## config.mk

```make
export PLATFORM = asap7
export DESIGN_NAME = alarm_clock_multi_flat
export DESIGN_NICKNAME = d
export VERILOG_FILES = /design/src/rtl/alarm_clock_multi_if.sv /design/src/rtl/alarm_clock_multi.sv /design/src/flat_wrapper.sv
export SDC_FILE = /design/constraint.sdc
export NUM_CORES = 1
export LEC_CHECK = 0
export BUFFER_PORTS_ARGS = -buffer_cell BUFx2_ASAP7_75t_R
export CAP_MARGIN = 25
export CORE_MARGIN = 1.2
export CORE_UTILIZATION = 50
export CORNER = BC
export DETAILED_ROUTE_END_ITERATION = 10
export HOLD_SLACK_MARGIN = 6.0
export PLACE_DENSITY = 0.71
export RECOVER_POWER = 25
export SLEW_MARGIN = 40
export SYNTH_ARGS = -nofsm -noshare
export SYNTH_HDL_FRONTEND = slang
export SYNTH_HIERARCHICAL = 1
export SYNTH_MINIMUM_KEEP_SIZE = 0
export SYNTH_SLANG_ARGS = --single-unit
```

## constraint.sdc

```tcl
# times in ps, capacitances in fF
create_clock -name Pulse -period 500 [get_ports Pulse]
set_input_delay 125 -clock Pulse [delete_from_list [all_inputs] [get_ports Pulse]]
set_output_delay 125 -clock Pulse [all_outputs]
set_load 1 [all_outputs]
```

## src/rtl/alarm_clock_multi_if.sv

```systemverilog
// Pin bundle for alarm_clock_multi.
//   master : pushbutton/controller side (drives buttons, reads time and display)
//   slave  : the clock itself
// Inputs : Timeset, Alarmset, AlarmSel, Minadv, Hrsadv, Dayadv, Alarmon, Snooze
// Outputs: TSec, TMin, THrs, TDay, DispMin, DispHrs, DispMask, Buzz, AlarmId
interface alarm_clock_multi_if #(
  parameter int N_ALARMS = 4,
  parameter int AW       = (N_ALARMS > 1) ? $clog2(N_ALARMS) : 1
);
  logic          Timeset, Alarmset;
  logic [AW-1:0] AlarmSel;
  logic          Minadv, Hrsadv, Dayadv, Alarmon, Snooze;
  logic [6:0]    TSec, TMin, THrs;
  logic [2:0]    TDay;
  logic [6:0]    DispMin, DispHrs, DispMask;
  logic          Buzz;
  logic [AW-1:0] AlarmId;

  modport master (
    output Timeset, Alarmset, AlarmSel, Minadv, Hrsadv, Dayadv, Alarmon, Snooze,
    input  TSec, TMin, THrs, TDay, DispMin, DispHrs, DispMask, Buzz, AlarmId
  );
  modport slave (
    input  Timeset, Alarmset, AlarmSel, Minadv, Hrsadv, Dayadv, Alarmon, Snooze,
    output TSec, TMin, THrs, TDay, DispMin, DispHrs, DispMask, Buzz, AlarmId
  );
endinterface

```

## src/rtl/alarm_clock_multi.sv

```systemverilog
// Time-of-day clock with N_ALARMS independent alarm slots, per-slot day-of-week
// masks, snooze with a per-event limit and a ring timeout.
//   Pulse : 1 Hz clock          Reset : synchronous, active high
//   bus   : alarm_clock_multi_if.slave (buttons in; time, display, Buzz, AlarmId out)

// One alarm slot: stored time, day mask, and its match term.
module alarm_clock_multi_slot #(
  parameter logic [6:0] RESET_MASK = 7'b0011111
) (
  input  logic       Pulse,
  input  logic       Reset,
  input  logic       edit,
  input  logic       minadv,
  input  logic       hrsadv,
  input  logic       dayadv,
  input  logic       armed,
  input  logic [6:0] tmin,
  input  logic [6:0] thrs,
  input  logic [2:0] tday,
  output logic [6:0] amin,
  output logic [6:0] ahrs,
  output logic [6:0] mask,
  output logic       hit
);
  always_ff @(posedge Pulse) begin
    if (Reset) begin
      amin <= '0;
      ahrs <= '0;
      mask <= RESET_MASK;
    end else if (edit) begin
      if (minadv) amin <= (amin == 7'd59) ? '0 : amin + 7'd1;
      if (hrsadv) ahrs <= (ahrs == 7'd23) ? '0 : ahrs + 7'd1;
      // toggles the bit for the day currently shown on the clock
      if (dayadv) mask[tday] <= ~mask[tday];
    end
  end

  assign hit = armed & (amin == tmin) & (ahrs == thrs) & mask[tday];
endmodule

module alarm_clock_multi #(
  parameter int         N_ALARMS   = 4,
  parameter int         SNOOZE_SEC = 300,
  parameter int         RING_SEC   = 60,
  parameter int         MAX_SNOOZE = 3,
  parameter logic [6:0] RESET_MASK = 7'b0011111
) (
  input logic                Pulse,
  input logic                Reset,
  alarm_clock_multi_if.slave bus
);
  localparam int AW   = (N_ALARMS > 1) ? $clog2(N_ALARMS) : 1;
  localparam int TMAX = (SNOOZE_SEC > RING_SEC) ? SNOOZE_SEC : RING_SEC;
  localparam int TW   = (TMAX > 1) ? $clog2(TMAX) : 1;
  localparam int CW   = (MAX_SNOOZE > 0) ? $clog2(MAX_SNOOZE + 1) : 1;
  localparam logic [TW-1:0] RING_T = TW'(RING_SEC - 1);
  localparam logic [TW-1:0] SNZ_T  = TW'(SNOOZE_SEC - 1);

  localparam logic [1:0] S_IDLE = 2'd0;
  localparam logic [1:0] S_RING = 2'd1;
  localparam logic [1:0] S_SNZ  = 2'd2;

  logic [6:0] tsec, tmin, thrs;
  logic [2:0] tday;
  logic [N_ALARMS-1:0][6:0] amin, ahrs, mask;
  logic [N_ALARMS-1:0]      hits;
  logic                     armed, editing, any_hit;
  logic [AW-1:0]            hit_id;

  // ---------------- time of day ----------------
  logic sec_wrap, min_wrap, hrs_wrap;
  assign sec_wrap = (tsec == 7'd59);
  assign min_wrap = sec_wrap & (tmin == 7'd59);
  assign hrs_wrap = min_wrap & (thrs == 7'd23);

  always_ff @(posedge Pulse) begin
    if (Reset) begin
      tsec <= '0; tmin <= '0; thrs <= '0; tday <= '0;
    end else if (bus.Timeset) begin
      // buttons step their own field only; no carry between fields
      if (bus.Minadv) tmin <= (tmin == 7'd59) ? '0 : tmin + 7'd1;
      if (bus.Hrsadv) thrs <= (thrs == 7'd23) ? '0 : thrs + 7'd1;
      if (bus.Dayadv) tday <= (tday == 3'd6)  ? '0 : tday + 3'd1;
    end else begin
      tsec <= sec_wrap ? '0 : tsec + 7'd1;
      if (sec_wrap) tmin <= min_wrap ? '0 : tmin + 7'd1;
      if (min_wrap) thrs <= hrs_wrap ? '0 : thrs + 7'd1;
      if (hrs_wrap) tday <= (tday == 3'd6) ? '0 : tday + 3'd1;
    end
  end

  // ---------------- alarm slots ----------------
  assign armed   = bus.Alarmon & ~bus.Timeset & ~bus.Alarmset & (tsec == 7'd0);
  assign editing = bus.Alarmset & ~bus.Timeset;

  for (genvar i = 0; i < N_ALARMS; i++) begin : g_slot
    alarm_clock_multi_slot #(.RESET_MASK(RESET_MASK)) u_slot (
      .Pulse (Pulse),
      .Reset (Reset),
      .edit  (editing && (int'(bus.AlarmSel) == i)),
      .minadv(bus.Minadv),
      .hrsadv(bus.Hrsadv),
      .dayadv(bus.Dayadv),
      .armed (armed),
      .tmin  (tmin),
      .thrs  (thrs),
      .tday  (tday),
      .amin  (amin[i]),
      .ahrs  (ahrs[i]),
      .mask  (mask[i]),
      .hit   (hits[i])
    );
  end

  // lowest-numbered matching slot wins
  always_comb begin
    any_hit = 1'b0;
    hit_id  = '0;
    for (int i = N_ALARMS - 1; i >= 0; i--) begin
      if (hits[i]) begin
        any_hit = 1'b1;
        hit_id  = AW'(i);
      end
    end
  end

  // ---------------- display mux ----------------
  // out-of-range selects read as zero
  logic [6:0] sel_min, sel_hrs, sel_mask;
  always_comb begin
    sel_min = '0; sel_hrs = '0; sel_mask = '0;
    for (int i = 0; i < N_ALARMS; i++) begin
      if (int'(bus.AlarmSel) == i) begin
        sel_min  = amin[i];
        sel_hrs  = ahrs[i];
        sel_mask = mask[i];
      end
    end
  end

  // ---------------- ring / snooze FSM ----------------
  logic [1:0]    state, state_nxt;
  logic [TW-1:0] timer, timer_nxt;
  logic [CW-1:0] cnt, cnt_nxt;
  logic [AW-1:0] aid, aid_nxt;
  logic          buzz;

  always_comb begin
    state_nxt = state;
    timer_nxt = timer;
    cnt_nxt   = cnt;
    aid_nxt   = aid;
    case (state)
      S_IDLE: if (any_hit) begin
        state_nxt = S_RING; timer_nxt = RING_T; cnt_nxt = '0; aid_nxt = hit_id;
      end
      S_RING: begin
        // new matches are ignored while ringing
        if (!bus.Alarmon)                               state_nxt = S_IDLE;
        else if (bus.Snooze && int'(cnt) < MAX_SNOOZE) begin
          state_nxt = S_SNZ; timer_nxt = SNZ_T; cnt_nxt = cnt + CW'(1);
        end
        else if (timer == '0)                           state_nxt = S_IDLE;
        else                                            timer_nxt = timer - TW'(1);
      end
      S_SNZ: begin
        if (!bus.Alarmon) state_nxt = S_IDLE;
        else if (any_hit) begin
          state_nxt = S_RING; timer_nxt = RING_T; cnt_nxt = '0; aid_nxt = hit_id;
        end
        else if (timer == '0) begin
          // snooze expiry keeps the snooze count of the current event
          state_nxt = S_RING; timer_nxt = RING_T;
        end
        else timer_nxt = timer - TW'(1);
      end
      default: state_nxt = S_IDLE;
    endcase
  end

  always_ff @(posedge Pulse) begin
    if (Reset) begin
      state <= S_IDLE; timer <= '0; cnt <= '0; aid <= '0; buzz <= 1'b0;
    end else begin
      state <= state_nxt; timer <= timer_nxt; cnt <= cnt_nxt; aid <= aid_nxt;
      buzz  <= (state_nxt == S_RING);
    end
  end

  assign bus.TSec     = tsec;
  assign bus.TMin     = tmin;
  assign bus.THrs     = thrs;
  assign bus.TDay     = tday;
  assign bus.DispMin  = bus.Alarmset ? sel_min : tmin;
  assign bus.DispHrs  = bus.Alarmset ? sel_hrs : thrs;
  assign bus.DispMask = sel_mask;
  assign bus.Buzz     = buzz;
  assign bus.AlarmId  = aid;
endmodule
```

## src/flat_wrapper.sv

```systemverilog
// flat-port wrapper written by rule: the top's interface ports become plain ports
module alarm_clock_multi_flat 
#(
  parameter int         N_ALARMS   = 4,
  parameter int         SNOOZE_SEC = 300,
  parameter int         RING_SEC   = 60,
  parameter int         MAX_SNOOZE = 3,
  parameter logic [6:0] RESET_MASK = 7'b0011111
)
  (Pulse, Reset, bus_Timeset, bus_Alarmset, bus_AlarmSel, bus_Minadv, bus_Hrsadv, bus_Dayadv, bus_Alarmon, bus_Snooze, bus_TSec, bus_TMin, bus_THrs, bus_TDay, bus_DispMin, bus_DispHrs, bus_DispMask, bus_Buzz, bus_AlarmId);
  alarm_clock_multi_if #(.N_ALARMS(N_ALARMS)) bus_i ();
  input logic Pulse;
  input logic Reset;
  input wire logic [$bits(bus_i.Timeset)-1:0] bus_Timeset;
  input wire logic [$bits(bus_i.Alarmset)-1:0] bus_Alarmset;
  input wire logic [$bits(bus_i.AlarmSel)-1:0] bus_AlarmSel;
  input wire logic [$bits(bus_i.Minadv)-1:0] bus_Minadv;
  input wire logic [$bits(bus_i.Hrsadv)-1:0] bus_Hrsadv;
  input wire logic [$bits(bus_i.Dayadv)-1:0] bus_Dayadv;
  input wire logic [$bits(bus_i.Alarmon)-1:0] bus_Alarmon;
  input wire logic [$bits(bus_i.Snooze)-1:0] bus_Snooze;
  output wire logic [$bits(bus_i.TSec)-1:0] bus_TSec;
  output wire logic [$bits(bus_i.TMin)-1:0] bus_TMin;
  output wire logic [$bits(bus_i.THrs)-1:0] bus_THrs;
  output wire logic [$bits(bus_i.TDay)-1:0] bus_TDay;
  output wire logic [$bits(bus_i.DispMin)-1:0] bus_DispMin;
  output wire logic [$bits(bus_i.DispHrs)-1:0] bus_DispHrs;
  output wire logic [$bits(bus_i.DispMask)-1:0] bus_DispMask;
  output wire logic [$bits(bus_i.Buzz)-1:0] bus_Buzz;
  output wire logic [$bits(bus_i.AlarmId)-1:0] bus_AlarmId;
  assign bus_i.Timeset = bus_Timeset;
  assign bus_i.Alarmset = bus_Alarmset;
  assign bus_i.AlarmSel = bus_AlarmSel;
  assign bus_i.Minadv = bus_Minadv;
  assign bus_i.Hrsadv = bus_Hrsadv;
  assign bus_i.Dayadv = bus_Dayadv;
  assign bus_i.Alarmon = bus_Alarmon;
  assign bus_i.Snooze = bus_Snooze;
  assign bus_TSec = bus_i.TSec;
  assign bus_TMin = bus_i.TMin;
  assign bus_THrs = bus_i.THrs;
  assign bus_TDay = bus_i.TDay;
  assign bus_DispMin = bus_i.DispMin;
  assign bus_DispHrs = bus_i.DispHrs;
  assign bus_DispMask = bus_i.DispMask;
  assign bus_Buzz = bus_i.Buzz;
  assign bus_AlarmId = bus_i.AlarmId;
  alarm_clock_multi #(.N_ALARMS(N_ALARMS), .SNOOZE_SEC(SNOOZE_SEC), .RING_SEC(RING_SEC), .MAX_SNOOZE(MAX_SNOOZE), .RESET_MASK(RESET_MASK)) u_core (.Pulse(Pulse), .Reset(Reset), .bus(bus_i));
endmodule
```

## Word-level counts from Yosys, hierarchy flattened

Cells that the tools add are included.

| operators by class | value |
|---|---|
| order comparisons | 3 |
| multiplexer cells | 83 |
| add/sub/neg operators | 14 |
| equal/unequal tests | 34 |
| reduce and logical (&&, ||, !) cells | 33 |
| bitwise operators | 24 |

Operator list:

| kind | number |
|---|---|
| 7-bit two-way mux | 33 |
| 7-bit by 1-bit adder with 7-bit output, second input constant | 11 |
| 9-bit two-way mux | 7 |
| 7-bit equality test | 8 |
| 7-bit by 6-bit equality test with 1-bit output, second input constant | 6 |
| 7-bit by 5-bit equality test with 1-bit output, second input constant | 5 |
| 2-bit two-way mux | 17 |
| 2-bit AND reduction | 16 |
| 7-bit bitwise mux | 4 |
| 9-bit one-hot mux with 3 select lines | 1 |
| 1-bit AND | 18 |
| 1-bit binary-select mux with 3-bit select | 4 |
| 3-bit two-way mux | 4 |
| 2-bit one-hot mux with 3 select lines | 2 |
| 2-bit by 1-bit inequality test with 1-bit output, second input constant | 5 |
| 9-bit logical NOT | 1 |
| 1-bit two-way mux | 9 |
| 9-bit by 1-bit subtractor with 9-bit output, second input constant | 1 |
| 2-bit nonzero test | 4 |
| 7-bit logical NOT | 1 |
| 2-bit by 1-bit equality test with 1-bit output, second input constant | 3 |
| 2-bit equality test, second input constant | 3 |
| 1-bit logical AND | 6 |
| 1-bit inverter | 6 |
| 14 further kinds | 16 |

| word-level totals | value |
|---|---|
| word-level logic and storage cells | 212 |
| output and inout port bits | 48 |
| flip-flop bits (word level) | 124 |

## Longest topological paths before layout

Gate-level depths: netlist of the first run.

| logic depth | value |
|---|---|
| word-level depth | 15 |
| mapped depth | 13 |
| gate-level depth less buffers | 11 |

## Cells and area by module

Netlist of the first run, hierarchy kept.

Modules (own cells, without submodules):

| module | sequential area each (um2) | area each (um2) | cells an instance | instances |
|---|---|---|---|---|
| alarm_clock_multi_slot at u_core.g_slot[0].u_slot ... | 6.124 | 18.692 | 150 | 3 |
| alarm_clock_multi | 11.372 | 46.466 | 412 | 1 |
| alarm_clock_multi_slot at u_core.g_slot[3].u_slot | 6.124 | 18.633 | 151 | 1 |

## Worst setup path before layout of the first run

Ideal clock, no wire load.

| path | value |
|---|---|
| kind | input to register |
| start point | input bus_Timeset |
| end point | register u_core.timer[7] |
| required time | 493.6 ps |
| cell stages on the path | 11 |
| arrival time | 409.9 ps |
| buffers on the path | 0 |
| setup time | 6.4 ps |
| path slack | 83.7 ps |
| path through | INVx1 -> AND2x2 -> AND5x1 -> AND5x1 -> AND5x1 -> AND4x1 -> OR4x1 -> OR3x1 -> AOI211x1 -> AO22x1 -> AND2x2 |

| between the ends | value |
|---|---|
| elaborated cells on any way between the ends | 25 |
| classes of those cells | 1 x eq/ne; 7 x mux; 16 x bitwise; 1 x reduce/logical |

RTL lines:

| element | RTL line | RTL |
|---|---|---|
| start, declared | flat_wrapper.sv:14 | `input wire logic [$bits(bus_i.Timeset)-1:0] bus_Timeset;` |
| 1-bit inverter (*) | alarm_clock_multi.sv:93 | `assign armed = bus.Alarmon & ~bus.Timeset & ~bus.Alarmset & (tsec == 7'd0);` |
| 1-bit AND (*) (3 in a row) | alarm_clock_multi.sv:93 |  |
| via u_core.armed | alarm_clock_multi.sv:67 | `logic armed, editing, any_hit;` |
| 1-bit AND (*) (3 in a row) | alarm_clock_multi.sv:38 | `assign hit = armed & (amin == tmin) & (ahrs == thrs) & mask[tday];` |
| via u_core.hits[0] | alarm_clock_multi.sv:66 | `logic [N_ALARMS-1:0] hits;` |
| 1-bit two-way mux (*) | alarm_clock_multi.sv:120 | `if (hits[i]) begin` |
| 9-bit two-way mux | alarm_clock_multi.sv:168 | `else if (any_hit) begin` |
| 9-bit two-way mux | alarm_clock_multi.sv:167 | `if (!bus.Alarmon) state_nxt = S_IDLE;` |
| 9-bit one-hot mux with 3 select lines | alarm_clock_multi.sv:153 | `case (state)` |
| end signal, assigned | alarm_clock_multi.sv:185 | `state <= state_nxt; timer <= timer_nxt; cnt <= cnt_nxt; aid <= aid_nxt;` |
| end, declared | alarm_clock_multi.sv:143 | `logic [TW-1:0] timer, timer_nxt;` |

The timed path passes the listed nets; every way through them passes the cells marked *. The select of a mux whose other input is x is not followed.
A chain may end at the register's enable or synchronous reset.

## Worst setup path in the final report of the first run

| path | value |
|---|---|
| start point | input bus_AlarmSel[1] |
| end point | output bus_DispMin[4] |

| between the ends | value |
|---|---|
| word-level cells in the longest chain between the ends | 6 |
| elaborated cells on any way between the ends | 9 |
| classes of those cells | 3 x eq/ne; 5 x mux; 1 x reduce/logical |

RTL lines:

| element | RTL line | RTL |
|---|---|---|
| start, declared | flat_wrapper.sv:16 | `input wire logic [$bits(bus_i.AlarmSel)-1:0] bus_AlarmSel;` |
| 2-bit logical NOT | alarm_clock_multi.sv:133 | `if (int'(bus.AlarmSel) == i) begin` |
| 7-bit two-way mux (3 in a row) | alarm_clock_multi.sv:133 |  |
| 7-bit two-way mux (*) | alarm_clock_multi.sv:133 |  |
| 7-bit two-way mux (*) | alarm_clock_multi.sv:194 | `assign bus.DispMin = bus.Alarmset ? sel_min : tmin;` |
| end, declared | flat_wrapper.sv:26 | `output wire logic [$bits(bus_i.DispMin)-1:0] bus_DispMin;` |

Every way passes the cells marked *; elsewhere a longest branch is shown, timed or not.

==> impl_metrics.json, run 1 <==
{
  "syn_area_per_cell_um2": 0.120,
  "clk_latency_ps": 64,
  "num_rows": 57,
  "vias_per_cell": 7.67,
  "achievable-frequency_mhz": 2380,
  "worst_pin_slew_ps": 160,
  "cts_tree": "done",
  "dr_wl_m3_mm": 1.30,
  "initial_core_util_pct": 50.8,
  "cpLargestDelayFamily": "buffers and inverters",
  "min_period_ps": 420,
  "async_reset_ff_share_pct": 0,
  "dr.pass1.iters": 4,
  "syn-cell-area_um2": 121,
  "ys_ff_latch": 123,
  "synthesis.nets": 1024,
  "grt_pass1_vias": 8088,
  "syn2layout_area_growth_pct": 9.40,
  "postCtsHoldBufs": 0,
  "synthDistinctLibCells": 42,
  "postCtsSetupBuffers": 0,
  "clk_pin_slew_ps": 11,
  "dieArea_um2": 323,
  "critPathMostFrequentCell": "BUFx2",
  "yosys_warnings": 37,
  "yosys.area.top_type": "DFFHQNx1",
  "cp-start-kind": "input port",
  "min_path_type": "register to register",
  "detail-route-antenna-nets": 0,
  "cts_buffer_depth": 2,
  "clkSinkCount": 123,
  "leakagePower_nw": 93.6,
  "placeableCoreArea_um2": 239,
  "routed_wl_mm": 2.62,
  "seq_area_frac_synth_pct": 29.6,
  "io_pins": 59,
  "rsz0062_at_grt": "no",
  "ys.flop_type": "DFFHQNx1",
  "detail_route.wl_per_cell_um": 2.22,
  "detail_route.drc_violations": 0,
  "drt_iter0_markers": 288,
  "place.gp.congestion": 0.574,
  "max-vdd-ir-drop_mv": 3.78,
  "hold_slack_ps": 41.0,
  "io_buffers": 58,
  "m4WireLength_um": 199,
  "yosysTopAreaCellShare_pct": 29.6,
  "grt_max_degree": 38,
  "required_ps": 375,
  "worstSetupEndpointType": "output pin",
  "die_x_um": 18.0,
  "crit_type": "input port to output pin",
  "synthTopCellsByCount": "INVx1 (149), DFFHQNx1 (123), AO21x1 (70), NAND2x1 (70), AND2x2 (69)",
  "report.final.slew_viol_count": 0,
  "top_layer": "M5",
  "grt_pass1_wl_mm": 4.08,
  "post-route-period-util_pct": 84.0,
  "arrival_ps": 295,
  "max_slew_margin_pct": 50.1,
  "dp_hpwl_mm": 1.96,
  "grt_overflow": 0,
  "num-nets-final": 1063,
  "fin_worst_skew_ps": 5.36,
  "wirelength_m2_mm": 1.07,
  "worst-path-buf-inv": 3,
  "cts_resized": 0,
  "gr-usage-all-layers_pct": 9.75,
  "setup_viol": 0,
  "fp.dieH_um": 18.0,
  "setup_tns_ps": 0,
  "synth_cells": 1013,
  "max_cap_viol_count": 0,
  "status": "complete, no violations",
  "root_buffer": "BUFx4",
  "hold_viol": 0,
  "synth.most_common_cell": "INVx1",
  "crit_slowest_cell": "AND2x2",
  "crit_fanout": 31,
  "htreeDepth": 4,
  "antennaDiodeCount": 0,
  "synth_area_leaders": "DFFHQNx1 (30%), XOR2x2 (5.8%), INVx1 (5.4%), AO21x1 (5.1%), NAND2x1 (5.1%)",
  "vias": 9046,
  "powerDensity_mw_per_mm2": 8010,
  "max_stage_delay_ps": 41,
  "path_cells": "BUFx2, BUFx2, AND2x2, AO222x2, AO21x1, BUFx2",
  "drive_gt1_share_pct": 32.4,
  "cts_buffers": 17
}
[per-layer routing]
metal,up-vias,global-route usage [%]
M1,3556,-
M2,4962,24.0
M3,470,19.7
M4,58,2.00
M5,0,1.67
M6,0,0
M7,-,0
[where the power goes]
group	internal [W]	switching, W	leakage, nW
clock	0.000366	0.000178	6.58
combinational	0.0000558	0.0000706	67.6
sequential	0.000382	0.00000928	19.4
[kinds of logic after synthesis]
| family | count (synthesis) | synth area share, % |
|---|---|---|
| simple gates | 396 | 30.9 |
| compound gates | 226 | 21.7 |
| flops | 123 | 29.6 |
| buf+inv | 197 | 8.39 |
| xor+xnor | 71 | 9.49 |
[flip-flops by register name, indices dropped and copies added, names as in the netlist]
| signal | count |
|---|---|
| u_core/state | 1 |
| u_core/g_slot.u_slot/amin | 28 |
| u_core/timer | 9 |
| u_core/bus.THrs | 7 |
| u_core/bus.TDay | 3 |
| u_core/bus.Buzz | 1 |
| u_core/g_slot.u_slot/mask | 28 |
| u_core/bus.TMin | 7 |
| u_core/cnt | 2 |
| u_core/g_slot.u_slot/ahrs | 28 |
| u_core/bus.TSec | 7 |
| u_core/bus.AlarmId | 2 |
[cells in the final DEF (no fill, tap or decap), types with 5 or more instances in the layout]
master    instances
OA211x2          28
OR4x2             9
AOI22x1           5
AO221x1          16
NAND2x1          73
AO32x1            9
AO222x2          14
OR5x1            14
INVx1           149
DFFHQNx1        123
OAI21x1          21
AND3x1           61
NAND3x1           7
OR4x1            10
XNOR2x1           8
AND5x1            7
AO21x1           70
XOR2x2           44
BUFx10           16
OR2x2            15
BUFx2            60
AND2x2           69
NOR2x1           47
AOI21x1          22
BUFx24            5
AND4x1           26
XNOR2x2          19
OR3x1            44
OA21x2           26
[final cells by class]
cell class	count	area [µm²]
clock buffer	26	6.25
clock inverter	6	0.583
fill	1278	106
inverter	152	6.69
multi-input combinational	693	75.0
sequential	123	35.9
tap	114	3.32
timing repair buffer	65	4.87
[through the flow]
stage	cell area, µm²	power, W	util, %	worst slack, ps	std cells
after global routing	133	0.00108	55.6	75.9	1179
after floorplan	121	0.000510	-	83.7	1013
after detailed placement	126	0.000529	52.8	37.7	1147
after CTS	133	0.00107	55.7	82.1	1179
final	133	0.00106	55.6	79.8	1179
after global placement	126	0.000530	52.8	40.9	1147
[path summary, 6_finish.rpt]
path                                        start                            to  slack (ps)  depth (start not counted)
hold reg to reg        u_core/cnt[1]$_SDFFE_PP0P_    u_core/cnt[1]$_SDFFE_PP0P_          41                          1
hold / removal         u_core/cnt[1]$_SDFFE_PP0P_    u_core/cnt[1]$_SDFFE_PP0P_          41                          1
setup reg to reg  u_core/bus.TDay[1]$_SDFFE_PP0P_  u_core/timer[7]$_SDFFE_PP0P_         121                         12
setup / recovery                  bus_AlarmSel[1]                bus_DispMin[4]          80                          6
Power figures use the tool's default switching activity.
==> inputs of run 2 (changes only) <==
- clock period: 500 -> 410 ps (I/O delays scaled with it)
==> run 2 against run 1 <==
  * Utilization increased by 0.098 points
  * Hold slack better by 0.41 ps
  * First-iteration DRC count is 19% lower
==> impl_metrics.json, run 2 (synthesis results as in run 1) <==
{
  "status": "complete, no violations",
  "grt_overflow": 0,
  "fp.dieH_um": 18.0,
  "max_cap_viol_count": 0,
  "setup_tns_ps": 0,
  "achievable-frequency_mhz": 2650,
  "leakagePower_nw": 93.7,
  "min_period_ps": 377,
  "largestRegisters": "u_core/g_slot.u_slot/ahrs (28), u_core/g_slot.u_slot/amin (28), u_core/g_slot.u_slot/mask (28)",
  "vias_per_cell": 7.66,
  "max_slew_margin_pct": 69.4,
  "crit_slowest_cell": "AND2x2",
  "clkSinkCount": 123,
  "worstSetupEndpointType": "output pin",
  "max_stage_delay_ps": 37,
  "drive_gt1_share_pct": 33.0,
  "fin_worst_skew_ps": 4.26,
  "htreeDepth": 4,
  "worst_pin_slew_ps": 97.8,
  "cts_tree": "done",
  "postCtsHoldBufs": 0,
  "critPathMostFrequentCell": "BUFx2",
  "setup_viol": 0,
  "post-route-period-util_pct": 92.0,
  "cts_buffers": 17,
  "worst-path-buf-inv": 3,
  "report.final.slew_viol_count": 0,
  "min_path_type": "register to register",
  "syn2layout_area_growth_pct": 9.59,
  "gr-usage-all-layers_pct": 9.57,
  "num_rows": 57,
  "max-vdd-ir-drop_mv": 5.07,
  "fin_area_um2": 133,
  "worst_slack_ps": 32.8,
  "cts_buffer_depth": 2,
  "num-nets-final": 1073,
  "vias": 9104,
  "dieArea_um2": 323,
  "grt_pass1_wl_mm": 4.02,
  "detail_route.drc_violations": 0,
  "cpLargestDelayFamily": "buffers and inverters",
  "final_cell_mix": "INVx1 (149), DFFHQNx1 (123), NAND2x1 (72)",
  "required_ps": 308,
  "placed_cell_area_um2": 127,
  "place.gp.congestion": 0.576,
  "initial_core_util_pct": 50.8,
  "detail-route-antenna-nets": 0,
  "path_cells": "BUFx2, BUFx2, AND2x2, AO222x2, AO21x1, BUFx2",
  "layout.cells.most_common": "INVx1",
  "clk_pin_slew_ps": 11,
  "antennaDiodeCount": 0,
  "dp_hpwl_mm": 1.97,
  "detail_route.wl_per_cell_um": 2.16,
  "postCtsSetupBuffers": 0,
  "hold_viol": 0,
  "root_buffer": "BUFx4",
  "crit_fanout": 21,
  "crit_type": "input port to output pin",
  "cp-start-kind": "input port",
  "arrival_ps": 275,
  "rrSetupSlack_ps": 52,
  "drt_iter0_markers": 234,
  "rsz0062_at_grt": "no",
  "io_pins": 59,
  "dr.pass1.iters": 4,
  "die_x_um": 18.0,
  "io_buffers": 58,
  "placeableCoreArea_um2": 239,
  "place_ws_ps": 11.8,
  "routed_wl_mm": 2.57,
  "clk_latency_ps": 63,
  "cts_resized": 0,
  "powerDensity_mw_per_mm2": 9310,
  "grt_pass1_vias": 8028,
  "grt_max_degree": 32
}
==> run 2: changes by cell type in the layout (fill, tap and decap cells not counted), sizes merged <==
cell  delta
BUF      +8
INV      +2
==> run 2: metrics by stage <==
| stage | hold WS [ps] | power (W) | utilization, % | cells |
|---|---|---|---|---|
| floorplan | 38.5 | 0.000622 | - | 1013 |
| global placement | 39.9 | 0.000647 | 53.2 | 1157 |
| detailed placement | 40.7 | 0.000647 | 53.2 | 1157 |
| CTS | 41.0 | 0.00124 | 55.8 | 1189 |
| global route | 44.0 | 0.00126 | 55.7 | 1189 |
| finish | 41.4 | 0.00124 | 55.7 | 1189 |
==> run 2: layout make-up <==
cell class,count,area [µm²]
repair buffers,75,5.72
clock inverters,8,0.758
clock buffers,24,5.42
well taps,114,3.32
flip-flops and latches,123,35.9
fillers,1257,106
multi-input cells,693,75.0
inverters,152,6.69
==> run 2: worst paths after layout <==
path                                                 startpoint                           end  cells after the start
worst max-delay path                            bus_AlarmSel[1]                bus_DispMin[5]                      6
worst min-delay path                 u_core/cnt[1]$_SDFFE_PP0P_    u_core/cnt[1]$_SDFFE_PP0P_                      1
worst max register to register  u_core/bus.TDay[2]$_SDFFE_PP0P_  u_core/timer[8]$_SDFFE_PP0P_                     13
worst min register to register       u_core/cnt[1]$_SDFFE_PP0P_    u_core/cnt[1]$_SDFFE_PP0P_                      1
==> run 2: per-layer routing <==
layer	share of wire [%]	global-route usage, %	vias to the layer above	routed length, µm
M1	-	-	3581	-
M2	40	23.0	4978	1030
M3	50	19.6	500	1290
M4	8.3	2.14	45	213
M5	1.5	1.63	0	38
M6	0	0	0	0
M7	0	0	-	0
==> run 2: where the power goes <==
part | internal [W] | total, W | leakage [nW] | switching [W]
Clock | 0.000388 | 0.000604 | 5.84 | 0.000216
Combinational | 0.0000689 | 0.000155 | 68.5 | 0.0000862
Sequential | 0.000466 | 0.000478 | 19.4 | 0.0000114
==> run 2: worst reg2reg max path, delay by kind of cell, from the launching register on <==
| kind | cells | stage delay [ps] |
|---|---|---|
| buffers and inverters | 4 | 92 |
| DFF | 1 | 39 |
| and+or+nand+nor | 4 | 111 |
| AOI/OAI and AO/OA | 5 | 100 |
==> inputs of run 3 (changes only) <==
--- a/config.mk
+++ b/config.mk
@@ -16,2 +16,3 @@
 export RECOVER_POWER = 25
+export REMOVE_ABC_BUFFERS = 1
 export SLEW_MARGIN = 40
==> constraint.sdc (replaced) <==
# times in ps, capacitances in fF
create_clock -name Pulse -period 410 [get_ports Pulse]
set_input_delay 61.5 -clock Pulse [delete_from_list [all_inputs] [get_ports Pulse]]
set_output_delay 61.5 -clock Pulse [all_outputs]
set_load 1 [all_outputs]
==> run 3 against run 2 <==
  * Clock power decreased by 9.4%
  * Non-clock buffer count fell by 6
  * Sequential power about the same
  * Sequential share of layout area increased by 0.22 points
  * Highest routed layer unchanged
  * Global-route usage fell by 0.051 points
  * Maximum frequency increased by 0.91%
  * Die area stayed put
==> impl_metrics.json, run 3 (synthesis results as in run 1) <==
{
  "status": "complete, no violations",
  "post-route-period-util_pct": 91.2,
  "achievable-frequency_mhz": 2680,
  "postCtsHoldBufs": 0,
  "drive_gt1_share_pct": 32.7,
  "gr-usage-all-layers_pct": 9.52,
  "hold_viol": 0,
  "switching_share_pct": 24.4,
  "hold_slack_ps": 22.7,
  "fp.dieH_um": 18.0,
  "report.final.slew_viol_count": 0,
  "detail_route.drc_violations": 0,
  "vias_per_cell": 7.68,
  "whs_path_depth": 2,
  "crit_fanout": 22,
  "detail_route.wl_per_cell_um": 2.21,
  "cp-start-kind": "register",
  "cpLargestDelayFamily": "simple AND/OR/NAND/NOR gates",
  "drt_iter0_markers": 241,
  "clkSinkCount": 123,
  "dp_hpwl_mm": 1.93,
  "cts_buffer_depth": 2,
  "grt_overflow": 0,
  "grtUsagem3_pct": 19.0,
  "die_x_um": 18.0,
  "postCtsSetupBuffers": 0,
  "worst_pin_slew_ps": 143,
  "cts_buffers": 17,
  "placed_cell_area_um2": 126,
  "multiInputGateArea_um2": 75.1,
  "max_slew_margin_pct": 55.3,
  "r2r_end": "u_core/timer[7]$_SDFFE_PP0P_",
  "htreeDepth": 4,
  "max-vdd-ir-drop_mv": 4.38,
  "setup_tns_ps": 0,
  "combPwrFrac_pct": 13.2,
  "grt_pass1_vias": 7921,
  "crit_type": "register to register",
  "p_seq_share_pct": 40.5,
  "p_int_w": 0.000893,
  "fin_util_pct": 55.2,
  "use_m4_pct": 1.73,
  "placeableCoreArea_um2": 239,
  "dr.pass1.iters": 6,
  "arrival_ps": 425,
  "min_to": "u_core/state[1]$_SDFF_PP0_",
  "min_path_type": "input port to register",
  "clk_pin_slew_ps": 11,
  "rsz0062_at_grt": "no",
  "place_ws_ps": 27.1,
  "worstReg2RegStart": "u_core/bus.TDay[1]$_SDFFE_PP0P_",
  "layout.cells.most_common": "INVx1",
  "worst_slack_ps": 36.2,
  "required_ps": 462,
  "crit_slowest_cell": "DFFHQNx1",
  "dieArea_um2": 323,
  "routed_wl_mm": 2.61,
  "grt_busiest_layer": "M2",
  "root_buffer": "BUFx4",
  "antennaDiodeCount": 0,
  "powerDensity_mw_per_mm2": 8960,
  "vias": 9066,
  "syn2layout_area_growth_pct": 8.71,
  "largestRegisters": "u_core/g_slot.u_slot/ahrs (28), u_core/g_slot.u_slot/amin (28), u_core/g_slot.u_slot/mask (28)",
  "reg2regPathDepth": 12,
  "cts_tree": "done",
  "grt_util_m2_pct": 23.4,
  "min_period_ps": 374,
  "nFillCells": 1292,
  "clk_latency_ps": 62,
  "io_buffers": 58,
  "place.gp.congestion": 0.572,
  "num_rows": 57,
  "initial_core_util_pct": 50.8,
  "grt_max_degree": 38,
  "switchingPower_w": 0.000288,
  "worstHoldStart": "bus_Alarmon",
  "power_frac_clock_pct": 46.3,
  "path_cells": "INVx1, BUFx2, INVx1, AND2x2, AO221x1, AO221x1, AND4x1, OR4x1, OR3x1, AOI211x1, AO22x1, AND2x2",
  "register_area_um2": 35.9,
  "max_stage_delay_ps": 46,
  "setup_viol": 0,
  "leakagePower_nw": 92.6,
  "cts_resized": 0,
  "rrSetupSlack_ps": 36,
  "fin_worst_skew_ps": 4.03,
  "fin_area_um2": 132,
  "grt_pass1_wl_mm": 4.00,
  "max_cap_viol_count": 0,
  "final_cell_mix": "INVx1 (149), DFFHQNx1 (123), AO21x1 (70), NAND2x1 (70), AND2x2 (69)",
  "worstSetupEndpointType": "register",
  "io_pins": 59,
  "worst-path-buf-inv": 3,
  "detail-route-antenna-nets": 0,
  "num-nets-final": 1067
}
-- run 3: cell count changes in the layout (fill, tap and decap cells not counted), sizes merged --
cell	change
BUF	-3
INV	-5
-- run 3: per-layer routing --
layer	routed length [µm]	vias up
M7	0	-
M6	0	0
M5	52	0
M4	182	51
M3	1260	478
M2	1110	4973
M1	-	3564
-- run 3: metrics by stage --
step / power, W / cells
after global placement: 0.000647 / 1151
after global routing: 0.00120 / 1181
after detailed placement: 0.000647 / 1151
after CTS: 0.00118 / 1181
after floorplan: 0.000609 / 968
final: 0.00118 / 1181
-- run 3: final cells by class --
type                       instances  share of cell area, %
clock inverter                     3                  0.166
timing repair buffer              69                   3.96
clock buffer                      27                   4.01
multi-input combinational        693                   57.0
sequential                       123                   27.2
inverter                         152                   5.08
tap                              114                   2.52
-- run 3: worst max path at each step --
stage / depth (start not counted) / startpoint / endpoint
2_1_floorplan: 10 / u_core/bus.TDay[2]$_SDFFE_PP0P_ / u_core/timer[7]$_SDFFE_PP0P_
3_3_place_gp: 12 / bus_Timeset / u_core/timer[7]$_SDFFE_PP0P_
3_5_place_dp: 12 / bus_Timeset / u_core/timer[7]$_SDFFE_PP0P_
4_1_cts: 10 / u_core/bus.TSec[2]$_SDFFE_PP0N_ / u_core/timer[7]$_SDFFE_PP0P_
5_1_grt: 12 / u_core/bus.TDay[1]$_SDFFE_PP0P_ / u_core/timer[7]$_SDFFE_PP0P_
6_report: 12 / u_core/bus.TDay[1]$_SDFFE_PP0P_ / u_core/timer[7]$_SDFFE_PP0P_
-- run 3: power by group through the flow --
stage                     Sequential [W]  Clock (W)  Combinational (W)
after detailed placement        0.000492          0           0.000155
after floorplan                 0.000490          0           0.000119
after global placement          0.000492          0           0.000155
after CTS                       0.000478   0.000549           0.000156
after global routing            0.000479   0.000563           0.000162
final                           0.000478   0.000547           0.000156
